## config.mk

```make
export PLATFORM = ihp-sg13g2
export DESIGN_NAME = mips_multicycle_ctrl
export DESIGN_NICKNAME = d
export VERILOG_FILES = /design/src/rtl/mips_multicycle_ctrl.sv
export SDC_FILE = /design/constraint.sdc
export NUM_CORES = 1
export LEC_CHECK = 0
export BUFFER_PORTS_ARGS = -buffer_cell sg13g2_buf_1
export CAP_MARGIN = 20
export CORE_MARGIN = 20
export CORE_UTILIZATION = 58
export CTS_BUF_LIST = sg13g2_buf_16
export CTS_CLUSTER_DIAMETER = 100
export DETAILED_ROUTE_END_ITERATION = 12
export PLACE_DENSITY_LB_ADDON = 0.05
export SLEW_MARGIN = 30
export SYNTH_ARGS = -nofsm -noshare
export SYNTH_HDL_FRONTEND = slang
export SYNTH_SLANG_ARGS = --single-unit
export TNS_END_PERCENT = 30
```

## constraint.sdc

```tcl
create_clock -name clk -period 2.6 [get_ports clk]
set_input_delay 0.26 -clock clk [delete_from_list [all_inputs] [get_ports clk]]
set_output_delay 0.26 -clock clk [all_outputs]
set_load 0.005 [all_outputs]
```

## src/rtl/mips_multicycle_ctrl.sv

```systemverilog
// Main control FSM for the multicycle MIPS datapath (fetch/decode/execute/memory/writeback).
// Optional macro MIPS_CTRL_MEM_READY_EN: FETCH, MEMRD and MEMWR wait for mem_ready.
module mips_multicycle_ctrl #(
  parameter int OP_W = 6
) (
  input  logic            clk,
  input  logic            rst,
  input  logic [OP_W-1:0] opcode,
  input  logic            mem_ready,
  output logic            pc_write,
  output logic            pc_write_cond,
  output logic            pc_write_cond_ne,
  output logic            i_or_d,
  output logic            mem_read,
  output logic            mem_write,
  output logic            ir_write,
  output logic            mem_to_reg,
  output logic            reg_dst,
  output logic            reg_write,
  output logic            alu_src_a,
  output logic [1:0]      alu_src_b,
  output logic [1:0]      pc_source,
  output logic [OP_W-1:0] alu_op,
  output logic            instr_done,
  output logic            illegal_op
);

  localparam logic [OP_W-1:0] OP_RTYPE = 6'b000000;
  localparam logic [OP_W-1:0] OP_J     = 6'b000010;
  localparam logic [OP_W-1:0] OP_BEQ   = 6'b000100;
  localparam logic [OP_W-1:0] OP_BNE   = 6'b000101;
  localparam logic [OP_W-1:0] OP_ADDI  = 6'b001000;
  localparam logic [OP_W-1:0] OP_ADDIU = 6'b001001;
  localparam logic [OP_W-1:0] OP_SLTI  = 6'b001010;
  localparam logic [OP_W-1:0] OP_SLTIU = 6'b001011;
  localparam logic [OP_W-1:0] OP_ANDI  = 6'b001100;
  localparam logic [OP_W-1:0] OP_ORI   = 6'b001101;
  localparam logic [OP_W-1:0] OP_LW    = 6'b100011;
  localparam logic [OP_W-1:0] OP_SW    = 6'b101011;

  typedef enum logic [3:0] {
    S_RST, S_FETCH, S_DECODE, S_MEMADR, S_MEMRD, S_MEMWB, S_MEMWR,
    S_EXEC, S_ALUWB, S_BRANCH, S_IEXEC, S_IWB, S_JUMP, S_ILLEGAL
  } state_e;

  typedef struct packed {
    logic            pc_write;
    logic            pc_write_cond;
    logic            pc_write_cond_ne;
    logic            i_or_d;
    logic            mem_read;
    logic            mem_write;
    logic            ir_write;
    logic            mem_to_reg;
    logic            reg_dst;
    logic            reg_write;
    logic            alu_src_a;
    logic [1:0]      alu_src_b;
    logic [1:0]      pc_source;
    logic [OP_W-1:0] alu_op;
    logic            instr_done;
    logic            illegal_op;
  } ctrl_t;

  state_e          state_q, state_d;
  logic [OP_W-1:0] op_q, op_d;
  ctrl_t           ctrl_q;
  logic            stall;

`ifdef MIPS_CTRL_MEM_READY_EN
  assign stall = ~mem_ready;
`else
  logic unused_mem_ready;
  assign unused_mem_ready = mem_ready;
  assign stall            = 1'b0;
`endif

  function automatic ctrl_t decode_ctrl(input state_e s, input logic [OP_W-1:0] op);
    ctrl_t c;
    c = '0;
    case (s)
      S_FETCH:   begin c.mem_read = 1'b1; c.ir_write = 1'b1; c.pc_write = 1'b1;
                       c.alu_src_b = 2'b01; c.alu_op = OP_ADDI; end
      S_DECODE:  begin c.alu_src_b = 2'b11; c.alu_op = OP_ADDI; end
      S_MEMADR:  begin c.alu_src_a = 1'b1; c.alu_src_b = 2'b10; c.alu_op = OP_LW; end
      S_MEMRD:   begin c.mem_read = 1'b1; c.i_or_d = 1'b1; end
      S_MEMWB:   begin c.mem_to_reg = 1'b1; c.reg_write = 1'b1; c.instr_done = 1'b1; end
      S_MEMWR:   begin c.mem_write = 1'b1; c.i_or_d = 1'b1; c.instr_done = 1'b1; end
      S_EXEC:    begin c.alu_src_a = 1'b1; c.alu_op = OP_RTYPE; end
      S_ALUWB:   begin c.reg_dst = 1'b1; c.reg_write = 1'b1; c.instr_done = 1'b1; end
      S_BRANCH:  begin c.alu_src_a = 1'b1; c.alu_op = op; c.pc_source = 2'b01;
                       c.instr_done = 1'b1;
                       c.pc_write_cond    = (op == OP_BEQ);
                       c.pc_write_cond_ne = (op == OP_BNE); end
      S_IEXEC:   begin c.alu_src_a = 1'b1; c.alu_src_b = 2'b10; c.alu_op = op; end
      S_IWB:     begin c.reg_write = 1'b1; c.instr_done = 1'b1; end
      S_JUMP:    begin c.pc_write = 1'b1; c.pc_source = 2'b10; c.instr_done = 1'b1; end
      S_ILLEGAL: c.illegal_op = 1'b1;
      default:   c = '0;
    endcase
    return c;
  endfunction

  always_comb begin
    state_d = S_FETCH;
    op_d    = op_q;
    case (state_q)
      S_RST:    state_d = S_FETCH;
      S_FETCH:  state_d = stall ? S_FETCH : S_DECODE;
      S_DECODE: begin
        op_d = opcode;
        case (opcode)
          OP_LW, OP_SW:     state_d = S_MEMADR;
          OP_RTYPE:         state_d = S_EXEC;
          OP_BEQ, OP_BNE:   state_d = S_BRANCH;
          OP_ADDI, OP_ADDIU, OP_ANDI,
          OP_ORI, OP_SLTI, OP_SLTIU: state_d = S_IEXEC;
          OP_J:             state_d = S_JUMP;
          default:          state_d = S_ILLEGAL;
        endcase
      end
      S_MEMADR: state_d = (op_q == OP_LW) ? S_MEMRD : S_MEMWR;
      S_MEMRD:  state_d = stall ? S_MEMRD : S_MEMWB;
      S_MEMWR:  state_d = stall ? S_MEMWR : S_FETCH;
      S_EXEC:   state_d = S_ALUWB;
      S_IEXEC:  state_d = S_IWB;
      default:  state_d = S_FETCH;
    endcase
  end

  // NOTE: outputs are registered by decoding the *next* state, so they line up with
  // state_q in the same cycle without any combinational path from opcode.
  always_ff @(posedge clk or posedge rst) begin
    if (rst) begin
      state_q <= S_RST;
      op_q    <= '0;
      ctrl_q  <= '0;
    end else begin
      state_q <= state_d;
      op_q    <= op_d;
      ctrl_q  <= decode_ctrl(state_d, op_d);
    end
  end

  // While memory stalls, the IR/PC loads and MEMWR's completion wait for mem_ready.
  assign ir_write         = ctrl_q.ir_write & ~stall;
  assign pc_write         = ctrl_q.pc_write & ~(stall & (state_q == S_FETCH));
  assign instr_done       = ctrl_q.instr_done & ~(stall & (state_q == S_MEMWR));
  assign pc_write_cond    = ctrl_q.pc_write_cond;
  assign pc_write_cond_ne = ctrl_q.pc_write_cond_ne;
  assign i_or_d           = ctrl_q.i_or_d;
  assign mem_read         = ctrl_q.mem_read;
  assign mem_write        = ctrl_q.mem_write;
  assign mem_to_reg       = ctrl_q.mem_to_reg;
  assign reg_dst          = ctrl_q.reg_dst;
  assign reg_write        = ctrl_q.reg_write;
  assign alu_src_a        = ctrl_q.alu_src_a;
  assign alu_src_b        = ctrl_q.alu_src_b;
  assign pc_source        = ctrl_q.pc_source;
  assign alu_op           = ctrl_q.alu_op;
  assign illegal_op       = ctrl_q.illegal_op;

endmodule

```

Word-level counts from Yosys, hierarchy flattened:

Cells that the tools add are included.

* multiplexer cells: 19
* equal/unequal tests: 33
* multipliers: 0
* add/subtract/negate cells: 0
* shifts and indexed selects: 0
* divide/modulo/power cells: 0
* magnitude comparators: 0
* reduce and logical (&&, ||, !) cells: 13
* bitwise operators: 0

Operators by type and width (count)
* 6-bit by 4-bit == test with 1-bit output (second input constant): 6
* 4-bit == test (second input constant): 7
* 4-bit by 3-bit == test with 1-bit output (second input constant): 6
* 6-bit by 3-bit == test with 1-bit output (second input constant): 4
* 4-bit case mux with 6 select lines: 1
* 4-bit case mux with 5 select lines: 1
* 6-bit == test (second input constant): 3
* 6-bit case mux with 3 select lines: 1
* 4-bit by 2-bit == test with 1-bit output (second input constant): 4
* 2-bit OR reduction: 8
* 6-bit OR reduction: 2
* 1-bit two-way mux: 11
* 4-bit by 1-bit == test with 1-bit output (second input constant): 2
* 6-bit by 2-bit == test with 1-bit output (second input constant): 1
* 6-bit logical NOT: 1
* 6-bit two-way mux: 1
* 2-bit case mux with 3 select lines: 1
* 2-bit two-way mux: 2
* 2-bit case mux with 2 select lines: 1
* 4-bit OR reduction: 1
* 3-bit OR reduction: 1

* memories kept: 0
* bits in writable memories: 0
* bits in read-only memories: 0
* flip-flop bits (word level): 33
* output and inout port bits: 23
* word-level logic and storage cells: 83
* latch bits: 0

Depth between registers and ports, before layout:

Gate-level depths: netlist of run 1.

* depth after elaboration: 7
* depth in mapped cells: 7
* gate-level depth less buffers: 6

Worst setup path after synthesis of run 1:

OpenSTA, ideal clock, no wires.

* kind: reg-to-reg
* from: reg state_q[1]
* to: reg ctrl_q[1] (netlist name)
* library setup time: 0.117 ns
* data arrival time: 1.094 ns
* cell stages (with the launch flop): 7
* slack: 1.389 ns
* path through: dfrbpq_1 -> nor2b_1 -> nand2_2 -> nor3_1 -> or2_2 -> xnor2_1 -> a21o_1

* word-level cells in the longest chain between the ends: 5
* elaborated cells between the ends (all ways): 15

RTL lines
* start, declared: line 65 `state_e state_q, state_d;`
* start signal, assigned: line 139 `state_q <= state_d;`
* 4-bit by 1-bit == test with 1-bit output (tied with other cells): line 107 `case (state_q)`
* 4-bit case mux with 6 select lines *: line 107
* named net state_d[2]: line 65
* 4-bit == test or 4-bit by 3-bit == test with 1-bit output (tied branches): line 81 `case (s)`
* 6-bit OR reduction (no line) *
* 1-bit two-way mux *: line 81
* end signal, assigned: line 141 `ctrl_q <= decode_ctrl(state_d, op_d);`
* end, declared: line 67 `ctrl_t ctrl_q;`

Mark *: on every way through the listed nets, which the timed path passes. The rest lies on a longest branch.

Final worst setup path of run 1:

* from: reg state_q[0]
* to: reg ctrl_q, in the netlist alu_src_b[1]

* word-level cells in the longest chain between the ends: 5
* elaborated cells between the ends (all ways): 13

RTL lines (line)
* 4-bit by 1-bit == test with 1-bit output (tied with other cells): 107
* 4-bit case mux with 6 select lines *: 107
* named net state_d[3]: 65
* 4-bit == test or 4-bit by 2-bit == test with 1-bit output (tied branches): 81
* 2-bit OR reduction (no line)
* 2-bit case mux with 3 select lines *: 81

Marked as above.

==> results of run 1 <==
-- worst max-delay path by stage --
stage               startpoint      endpoint  slack [ns]
global route        state_q[0]  alu_src_b[1]        0.94
finish              state_q[0]  alu_src_b[1]        1.09
global placement     opcode[5]  alu_src_b[1]        1.15
detailed placement   opcode[5]  alu_src_b[1]        1.10
floorplan           state_q[1]     ctrl_q[1]        1.39
CTS                 state_q[0]  alu_src_b[1]        1.09
-- routing by layer --
layer	track usage (%)	wire [um]	vias to the layer above
Metal5	0	0	-
Metal4	0	59	0
Metal3	8.68	1830	16
Metal2	16.9	2720	478
Metal1	-	-	591
-- through the flow --
step	cells	power (W)
floorplan	142	0.00106
global placement	176	0.00114
detailed placement	176	0.00115
CTS	185	0.00183
global route	185	0.00188
finish	185	0.00181
-- logic make-up after synthesis --
logic type	count (synthesis)
simple gates	65
mux	6
flops	32
buf+inv	14
compound gates	22
other cells	1
xor+xnor	2
-- power by group through the flow --
stage / logic, W / clock network, W / registers (W)
5_1_grt: 0.000318 / 0.000693 / 0.000874
4_1_cts: 0.000287 / 0.000671 / 0.000867
6_report: 0.000281 / 0.000665 / 0.000866
3_5_place_dp: 0.000280 / 0 / 0.000871
3_3_place_gp: 0.000271 / 0 / 0.000868
2_1_floorplan: 0.000195 / 0 / 0.000869
-- critical path, delay by kind of cell (launching register included) --
family | cells | cell delay, ns
AND/OR/NAND/NOR | 4 | 0.67
buffers and inverters | 2 | 0.30
flip-flops | 1 | 0.21
AO/OA/AOI/OAI | 2 | 0.21
-- layout by cell type (no fill, tap or decap) --
cell,Yosys,final
nor4_2,1,1
a21oi_1,5,5
nand2_1,8,8
nor2b_1,7,7
a22oi_1,3,3
nand3_1,5,5
a221oi_1,1,1
or4_1,1,1
mux2_2,1,1
nand2b_1,3,3
or2_1,4,4
tielo,1,1
o21ai_1,10,10
nor3_1,6,6
and3_1,2,2
nand3b_1,2,2
and2_1,4,4
xnor2_1,2,2
or2_2,2,2
mux2_1,5,5
dfrbpq_1,32,32
buf_1,2,38
nand2_2,1,1
a21o_1,3,3
inv_1,10,10
buf_16,0,9
nand4_1,3,3
nor2_1,16,16
-- layout make-up --
type,count,area share (%)
clock buffers,9,12.5
inverters,10,1.67
multi-input cells,95,29.1
flip-flops and latches,32,48.0
tie cells,1,0.222
repair buffers,38,8.45
==> run_results.csv, run 1 <==
group,metric,value,unit
synth,synth_xor_area_share,1.11,%
global_routing,grt_remaining_overflow,0,
clock_network,worstSkewPairLatency,0.16,ns
sta,finalSetupTns,0,ns
clock_network,clk_pin_slew,0.02,ns
clock_network,buffer_count_from_post_cts_setup_fixing,0,
critical_path,slowest_stage,"nand4_1",
drt,drt_iter0_drc,67,
synth,area_fraction_in_compound_gates_after_synthesis,8.42,%
floorplan,boundaryPins,32,
power_and_ir_drop,power_density,555,nW/um^2
sta,fanout_violations,0,
synth,yosys-mux-area-fraction,4.21,%
job,drv_cap,0,
floorplan,die_ar,11500,sq um
global_routing,grt_first_pass_wirelength,7270,um
power_and_ir_drop,p_seq_share,47.8,%
power_and_ir_drop,clock_power_share,36.7,%
floorplan,initial_utilization,61.3,%
clock_network,cts-resized-gates,0,
critical_path,timing.setup.critical_path_class,"reg2reg",
synth,dominant_combinational_cell_family_by_area_after_synthesis,"simple AND/OR/NAND/NOR gates",
critical_path,critical_path_arrival,1.54,ns
hold_path,kind_of_path_behind_the_tightest_hold_check,"reg2reg",
cells_and_area,fillerInstances,190,
floorplan,floorplan.die.height,107,um
sta,worst_slew_pin_slew,0.288,ns
sta,final_layout_worst_hold_slack,0.284,ns
sta,clock-skew-final,0.00250,ns
floorplan,die-width,107,um
critical_path,slowest_delay,0.25,ns
synth,netlist_top_cells_count,"32 x dfrbpq_1, 16 x nor2_1, 10 x inv_1, 10 x o21ai_1, 8 x nand2_1",
critical_path,start_kind,"flop",
synth,synth-warning-count,1,
hold_path,hold_path_end,"op_q[3]",
placement,io_buffers,29,
power_and_ir_drop,ir_worst_vdd,4.65,mV
global_routing,grt_max_degree,9,
drt,routedWlPerCell,24.9,um
sta,slew_violations,0,
floorplan,core,4290,sq um
power_and_ir_drop,power_report.internal_total,0.00146,W
critical_path,worstReg2RegStart,"state_q[0]",
global_routing,grt_use_total,6.13,%
cells_and_area,n_antenna_cell,0,
power_and_ir_drop,static-leakage-power,87.0,nW
synth,synth_ff_type,"dfrbpq_1",
synth,synthesized_cell_area,2630,sq um
clock_network,cts_htree_levels,3,
placement,dpl_cell_area,2860,sq um
synth,synthSimpleGateAreaFrac,22.4,%
synth,syn-instance-count,142,
sta,grt_setup_unrepaired,"false",
global_routing,antenna_found_initial,0,
drt,remaining_drc_errors,0,
drt,drt_first_pass_iters,4,
cells_and_area,fin_nets,196,
sta,final_min_period_over_clock_period,58.1,%
placement,dpl.hpwl,3520,um
critical_path,critical_path.endpoint_type,"flop",
synth,netlist.top_cell.by_area,"dfrbpq_1",
synth,synth_sequential_area_ratio,59.7,%
power_and_ir_drop,power.net_switching,0.000354,W
placement,dp_worst_setup_slack,1.10,ns
power_and_ir_drop,power.switching_fraction,19.5,%
cells_and_area,core_occupancy_in_the_finished_layout,76.1,%
critical_path,cp.required,2.63,ns
cells_and_area,largest_reg_flops,6,
hold_path,holdPathStages,2,
clock_network,cts_inserted_buffers,9,
clock_network,cts_tree,"done",
sta,max_freq,0.662,GHz
critical_path,worstRegToRegCells,8,
sta,final.setup.worst_slack,1.09,ns
synth,synth.most_common_cell,"dfrbpq_1",
drt,drt-total-wl,4600,um
synth,synth_seq_cells,32,
critical_path,path_cells,"buf_1, buf_1, nor2b_1, nand3b_1, nand4_1, nor4_2, o21ai_1, o21ai_1",
cells_and_area,layout-area-overhead-vs-synth,24.2,%
clock_network,clock_sinks,32,
global_routing,number_of_global_route_vias_before_repair,1129,
synth,synth_fp_nets,151,
critical_path,crit_fanout,6,
clock_network,clockBufferDepth,2,
sta,finalWorstPathRequiredPeriod,1.51,ns
critical_path,ff2ff_setup_slack,1.09,ns
power_and_ir_drop,comb_power_share,15.5,%
floorplan,num_rows,17,
cells_and_area,regMostFlops,"op_q",
drt,detail-route-antenna-nets,0,
cells_and_area,multi_input_comb_area,951,sq um
sta,setup_viol_count_final,0,
outcome,result_of_the_run,"complete, no violations",
synth,yosysTopAreaCellShare,59.7,%
drt,num_vias,1085,
clock_network,cts_hold_buf,0,
cells_and_area,postLayoutCellArea,3260,sq um
synth,yosys-top-cells-area,"dfrbpq_1 60%, nor2_1 4.4%, mux2_1 3.5%",
drt,drt-vias-per-instance,5.86,
critical_path,crit-reg2reg-capture,"alu_src_b[1]",
sta,maxSlewHeadroom,88.5,%
placement,globalplace.congestion,0.503,
hold_path,hold_path.startpoint,"op_q[3]",
cells_and_area,seqCellArea,1570,sq um
cells_and_area,share_of_layout_cells_above_drive_strength_1,7.57,%
sta,finalHoldViolCount,0,
synth,syn_avg_cell_area,18.5,sq um
synth,yosysUniqueCellTypes,29,
floorplan,n_tap_cell,0,
clock_network,clk_root_buf,"buf_16",
Note: power is estimated with default switching activity, not from simulation.
==> run 2: changes to the inputs <==
--- a/config.mk
+++ b/config.mk
@@ -5,10 +5,12 @@
 export SDC_FILE = /design/constraint.sdc
 export NUM_CORES = 1
 export LEC_CHECK = 0
+export ABC_AREA = 1
 export BUFFER_PORTS_ARGS = -buffer_cell sg13g2_buf_1
 export CAP_MARGIN = 20
+export CORE_ASPECT_RATIO = 0.8
 export CORE_MARGIN = 20
-export CORE_UTILIZATION = 58
+export CORE_UTILIZATION = 53
 export CTS_BUF_LIST = sg13g2_buf_16
 export CTS_CLUSTER_DIAMETER = 100
 export DETAILED_ROUTE_END_ITERATION = 12
==> constraint.sdc (replaced) <==
create_clock -name clk -period 1.6 [get_ports clk]
set_input_delay 0.16 -clock clk [delete_from_list [all_inputs] [get_ports clk]]
set_output_delay 0.16 -clock clk [all_outputs]
set_load 0.005 [all_outputs]
==> run 2 against run 1 <==
Net effect: power up 86%; utilization down 2.9 points; sequential power up 85%; die area up 4.2%; via count up 1.5%; critical path depth unchanged; final area down 1.7%; non-clock buffer count down 2; critical path type unchanged.
==> run_results.csv, run 2 <==
group,metric,value,unit
drt,routedLengthmetal2,2220,um
clock_network,cts_hold_buf,0,
sta,clock-skew-final,0.00229,ns
drt,drt-total-wl,4290,um
synth,syn_avg_cell_area,16.4,sq um
clock_network,buffer_count_from_post_cts_setup_fixing,0,
power_and_ir_drop,comb_power_share,20.4,%
floorplan,core,4380,sq um
power_and_ir_drop,power_report.internal_total,0.00261,W
synth,yosys-mux-area-fraction,0.711,%
global_routing,antenna_found_initial,0,
cells_and_area,largest_reg_flops,6,
cells_and_area,regMostFlops,"op_q",
drt,routedWlPerCell,21.6,um
placement,place.detailed.instances,190,
drt,drt_first_pass_iters,4,
power_and_ir_drop,static-leakage-power,97.6,nW
critical_path,path_cells,"nor2_2, nor2b_2, buf_1, nand2_1, nand2_1, nand3_1, nand2b_1, nand2_1",
synth,synth_ff_type,"dfrbpq_1",
sta,finalWorstPathRequiredPeriod,1.31,ns
cells_and_area,fillerInstances,196,
synth,synth-warning-count,1,
synth,yosysUniqueCellTypes,21,
cells_and_area,layout_common_cells,"36 x buf_1, 32 x dfrbpq_1, 28 x nand2_1, 26 x inv_1, 22 x nor2_1",
critical_path,crit_top_cell,"nand2_1",
sta,finalHoldViolCount,0,
synth,synthesized_cell_area,2550,sq um
synth,synth.most_common_cell,"dfrbpq_1",
clock_network,cts_htree_levels,3,
cells_and_area,core_occupancy_in_the_finished_layout,73.2,%
drt,detail-route-antenna-nets,0,
power_and_ir_drop,power_density,1050,nW/um^2
synth,synth_xor_area_share,0,%
synth,synth_seq_cells,32,
drt,metal4_wirelength,218,um
global_routing,number_of_global_route_vias_before_repair,1184,
critical_path,cp.required,1.63,ns
sta,worst_slew_pin_slew,0.234,ns
drt,drt_iter0_drc,63,
clock_network,cts_inserted_buffers,9,
synth,dominant_combinational_cell_family_by_area_after_synthesis,"simple AND/OR/NAND/NOR gates",
synth,yosysTopAreaCellShare,61.4,%
cells_and_area,leading_cell_type_in_the_layout_fill_and_taps_excluded,"buf_1",
hold_path,kind_of_path_behind_the_tightest_hold_check,"in2reg",
floorplan,floorplan.die.height,102,um
clock_network,clk_pin_slew,0.02,ns
synth,synth_sequential_area_ratio,61.4,%
critical_path,slowest_delay,0.19,ns
synth,yosys-top-cells-area,"dfrbpq_1 61%, nand2_1 8.0%, nor2_1 6.3%",
floorplan,die_ar,12000,sq um
power_and_ir_drop,ir_worst_vdd,11.5,mV
clock_network,cts-resized-gates,0,
global_routing,grt_use_total,5.59,%
clock_network,worstSkewPairLatency,0.16,ns
critical_path,timing.setup.critical_path_class,"reg2reg",
sta,max_freq,0.765,GHz
cells_and_area,fin_nets,210,
global_routing,grt_max_degree,9,
critical_path,critical_path_arrival,1.34,ns
synth,netlist.top_cell.by_area,"dfrbpq_1",
synth,synthSimpleGateAreaFrac,26.5,%
drt,metal3_wirelength,1850,um
synth,area_fraction_in_compound_gates_after_synthesis,4.41,%
clock_network,clk_root_buf,"buf_16",
critical_path,crit_fanout,6,
drt,remaining_drc_errors,0,
sta,slew_violations,0,
synth,netlist_top_cells_count,"32 x dfrbpq_1, 28 x nand2_1, 26 x inv_1",
clock_network,cts_tree,"done",
placement,io_buffers,29,
placement,dpl.hpwl,3250,um
synth,synth_fp_nets,165,
sta,final_layout_worst_hold_slack,0.241,ns
drt,drt-vias-per-instance,5.53,
sta,fanout_violations,0,
floorplan,initial_utilization,58.3,%
floorplan,die-width,118,um
power_and_ir_drop,p_total,0.00337,W
clock_network,clockBufferDepth,2,
floorplan,boundaryPins,32,
global_routing,grt_first_pass_wirelength,7300,um
cells_and_area,n_antenna_cell,0,
floorplan,num_rows,15,
sta,maxSlewHeadroom,90.7,%
power_and_ir_drop,power.net_switching,0.000751,W
power_and_ir_drop,power.switching_fraction,22.3,%
power_and_ir_drop,p_seq_share,47.5,%
job,drv_cap,0,
clock_network,clock_sinks,32,
cells_and_area,layout-area-overhead-vs-synth,25.7,%
sta,setup_viol_count_final,0,
critical_path,start_kind,"flop",
cells_and_area,final_non_filler_cell_total,199,
synth,syn-instance-count,156,
critical_path,critical_path.endpoint_type,"flop",
global_routing,grt_remaining_overflow,0,
drt,num_vias,1101,
sta,final_min_period_over_clock_period,81.7,%
placement,globalplace.congestion,0.530,
floorplan,n_tap_cell,0,
power_and_ir_drop,clock_power_share,32.1,%
cells_and_area,share_of_layout_cells_above_drive_strength_1,11.6,%
outcome,result_of_the_run,"complete, no violations",
sta,finalSetupTns,0,ns
critical_path,slowest_stage,"dfrbpq_1",
sta,grt_setup_unrepaired,"false",
-- run 2: changes by cell type after synthesis, sizes merged, moves of 3 or more --
cell   previous run  this run
o21ai            10         3
nand2             9        31
or2               6         0
nor2b             7         2
nor2             16        27
mux2              6         1
inv              10        28
nand4             3         0
and2              4         1
a22oi             3         0
nand3             5         9
-- run 2: logic make-up (layout without fill, tap and decap cells) --
group | after synthesis | in the layout
flip-flops | 32 | 32
multiplexers | 1 | 1
AO/OA/AOI/OAI | 11 | 11
other | 1 | 1
buffers and inverters | 30 | 73
AND/OR/NAND/NOR | 81 | 81
-- run 2: power groups by stage --
stage          registers [W]  clock network, W  logic, W
3_3_place_gp         0.00160                 0  0.000675
6_report             0.00160           0.00108  0.000686
2_1_floorplan        0.00161                 0  0.000452
4_1_cts              0.00160           0.00110  0.000697
3_5_place_dp         0.00160                 0  0.000687
5_1_grt              0.00162           0.00113  0.000791
-- run 2: through the flow --
| step | area (sq um) | setup slack [ns] |
|---|---|---|
| finish | 3210 | 0.293 |
| global route | 3210 | 0.151 |
| CTS | 3210 | 0.266 |
| detailed placement | 2800 | 0.267 |
| global placement | 2800 | 0.320 |
| floorplan | 2550 | 0.541 |
-- run 2: per-layer routing --
layer / share of wire, % / GRT usage [%]
Metal2: 52 / 14.2
Metal3: 43 / 8.31
Metal4: 5.1 / 0.702
Metal5: 0 / 0
-- run 2: path summary, 6_finish.rpt --
kind,from,endpoint,slack [ns],cells after the start
max,state_q[3],alu_op[1],0.29,8
min in group asynchronous,rst,illegal_op,0.31,2
max in group asynchronous,rst,mem_to_reg,1.03,3
min reg2reg,op_q[3],op_q[3],0.30,2
max reg2reg,state_q[3],alu_op[1],0.29,8
min,opcode[3],op_q[3],0.24,3
-- run 2: cell type report --
cell class | instances | area [sq um] | area share (%)
inverters | 28 | 156 | 4.86
clock buffers | 9 | 408 | 12.7
flip-flops and latches | 32 | 1570 | 48.9
repair buffers | 36 | 261 | 8.14
multi-input cells | 93 | 807 | 25.2
tie cells | 1 | 7.26 | 0.226
-- run 2: critical path: cells and delay by family, from the launching register on --
kind                   cells  cell delay [ns]
AND/OR/NAND/NOR            7             0.82
flip-flops                 1             0.19
buffers and inverters      1             0.16
==> run 3: changes to the inputs <==
==> constraint.sdc (replaced) <==
create_clock -name clk -period 1.25 [get_ports clk]
set_input_delay 0.125 -clock clk [delete_from_list [all_inputs] [get_ports clk]]
set_output_delay 0.125 -clock clk [all_outputs]
set_load 0.005 [all_outputs]
==> run 3 against run 2 <==
Net effect: clock power is 28% higher; fmax grew 12%; setup slack worse by 0.21 ns; clock-buffer cell count is the same; sequential power up 29%; sequential share of layout area down 1.9 points; critical endpoint is now alu_op[0]; largest cell class unchanged.
==> run_results.csv, run 3 (same netlist as run 2, synthesis figures left out) <==
group,metric,value,unit
drt,drt_iter0_drc,69,
cells_and_area,fin_nets,223,
sta,final_layout_worst_hold_slack,0.230,ns
hold_path,kind_of_path_behind_the_tightest_hold_check,"in2reg",
clock_network,cts_inserted_buffers,9,
sta,final_min_period_over_clock_period,93.2,%
critical_path,critical_path.endpoint_type,"flop",
power_and_ir_drop,power_density,1340,nW/um^2
critical_path,timing.setup.critical_path_class,"reg2reg",
clock_network,cts_tree,"done",
global_routing,antenna_found_initial,0,
global_routing,grt_max_degree,9,
sta,worst_slew_pin_slew,0.249,ns
outcome,result_of_the_run,"complete, no violations",
clock_network,clk_pin_slew,0.02,ns
drt,remaining_drc_errors,0,
cells_and_area,final_non_filler_cell_total,212,
job,drv_cap,0,
floorplan,die-width,118,um
placement,io_buffers,29,
cells_and_area,n_antenna_cell,0,
placement,place.detailed.instances,195,
sta,maxSlewHeadroom,90.1,%
floorplan,num_rows,15,
drt,drt-vias-per-instance,5.46,
floorplan,n_tap_cell,0,
power_and_ir_drop,ir_worst_vdd,7.80,mV
floorplan,initial_utilization,58.3,%
global_routing,number_of_global_route_vias_before_repair,1138,
placement,dp_worst_setup_slack,0.00650,ns
drt,detail-route-antenna-nets,0,
cells_and_area,regMostFlops,"op_q",
floorplan,die_ar,12000,sq um
sta,fanout_violations,0,
placement,dpl.hpwl,3380,um
cells_and_area,share_of_layout_cells_above_drive_strength_1,17.0,%
cells_and_area,core_occupancy_in_the_finished_layout,76.3,%
sta,max_freq,0.858,GHz
sta,finalWorstPathRequiredPeriod,1.16,ns
drt,drt-total-wl,4570,um
cells_and_area,leading_cell_type_in_the_layout_fill_and_taps_excluded,"buf_1",
critical_path,cp.required,1.29,ns
placement,globalplace.congestion,0.531,
critical_path,critical_path_arrival,1.20,ns
cells_and_area,layout-area-overhead-vs-synth,31.0,%
clock_network,clk_root_buf,"buf_16",
global_routing,grt_first_pass_wirelength,7340,um
floorplan,boundaryPins,32,
sta,finalHoldViolCount,0,
clock_network,clock_sinks,32,
drt,num_vias,1158,
cells_and_area,layout_common_cells,"47 x buf_1, 31 x dfrbpq_1, 25 x nand2_1, 24 x inv_1, 19 x nor2_1",
drt,drt_first_pass_iters,4,
clock_network,clockBufferDepth,2,
global_routing,grt_remaining_overflow,0,
clock_network,cts_htree_levels,3,
clock_network,cts_hold_buf,0,
global_routing,grt_use_total,5.65,%
critical_path,crit_fanout,5,
clock_network,worstSkewPairLatency,0.16,ns
sta,setup_viol_count_final,0,
sta,slew_violations,0,
critical_path,start_kind,"flop",
power_and_ir_drop,static-leakage-power,88.2,nW
floorplan,core,4380,sq um
cells_and_area,fillerInstances,196,
sta,final.setup.worst_slack,0.0852,ns
sta,clock-skew-final,0.00235,ns
drt,routedWlPerCell,21.5,um
floorplan,floorplan.die.height,102,um
cells_and_area,largest_reg_flops,6,
==> run 3: worst paths after layout <==
check | cells past startpoint | slack (ns) | start | to
max | 12 | 0.09 | state_q[0] | alu_op[0]
min | 3 | 0.23 | opcode[4] | op_q[4]
max reg2reg | 12 | 0.09 | state_q[0] | alu_op[0]
min reg2reg | 2 | 0.30 | op_q[3] | op_q[3]
max in group asynchronous | 3 | 0.66 | rst | op_q[4]
min in group asynchronous | 2 | 0.28 | rst | alu_op[5]
==> run 3: worst max-delay path: stages (launching register included) <==
cell and delay, ns:
dfrbpq_2 0.20, inv_2 0.05, nand2_2 0.04, nor2_1 0.05
inv_1 0.05, nand2_1 0.08, nor2_2 0.07, nand2_2 0.09
nor3_2 0.14, nand2_2 0.09, nand2_2 0.08, nand2_1 0.06
nand2_1 0.03
==> run 3: per-layer routing <==
layer / GRT usage (%) / routed length, um / vias to the layer above
Metal1: - / - / 621
Metal2: 15.3 / 2530 / 500
Metal3: 8.20 / 1890 / 37
Metal4: 0 / 144 / 0
Metal5: 0 / 0 / -
==> run 3: per-stage QoR <==
stage | TNS, ns | area (sq um) | power (W)
after floorplan | 0 | 2550 | 0.00264
after detailed placement | 0 | 2840 | 0.00298
after global routing | -0.0180 | 3340 | 0.00470
final | 0 | 3340 | 0.00449
after global placement | 0 | 2840 | 0.00295
after CTS | 0 | 3260 | 0.00442
==> run 3: cell type report <==
class / instances / area (sq um) / share of cell area [%]
multi-input cells: 93 / 840 / 25.1
clock buffers: 9 / 408 / 12.2
flip-flops and latches: 32 / 1570 / 46.9
tie cells: 1 / 7.26 / 0.217
inverters: 28 / 160 / 4.77
repair buffers: 49 / 359 / 10.7
==> run 3: power by group <==
| part | switching [W] | internal (W) |
|---|---|---|
| sequential | 0.0000912 | 0.00196 |
| combinational | 0.000624 | 0.000428 |
| clock | 0.000340 | 0.00104 |
==> run 3: what timing repair did <==
item                                    4_1_cts  5_1_grt
resized for setup                             2       10
endpoints found under the setup margin        4       13
pin swaps                                     0        8
endpoints found under the hold margin         0        0
setup buffers                                 1        7
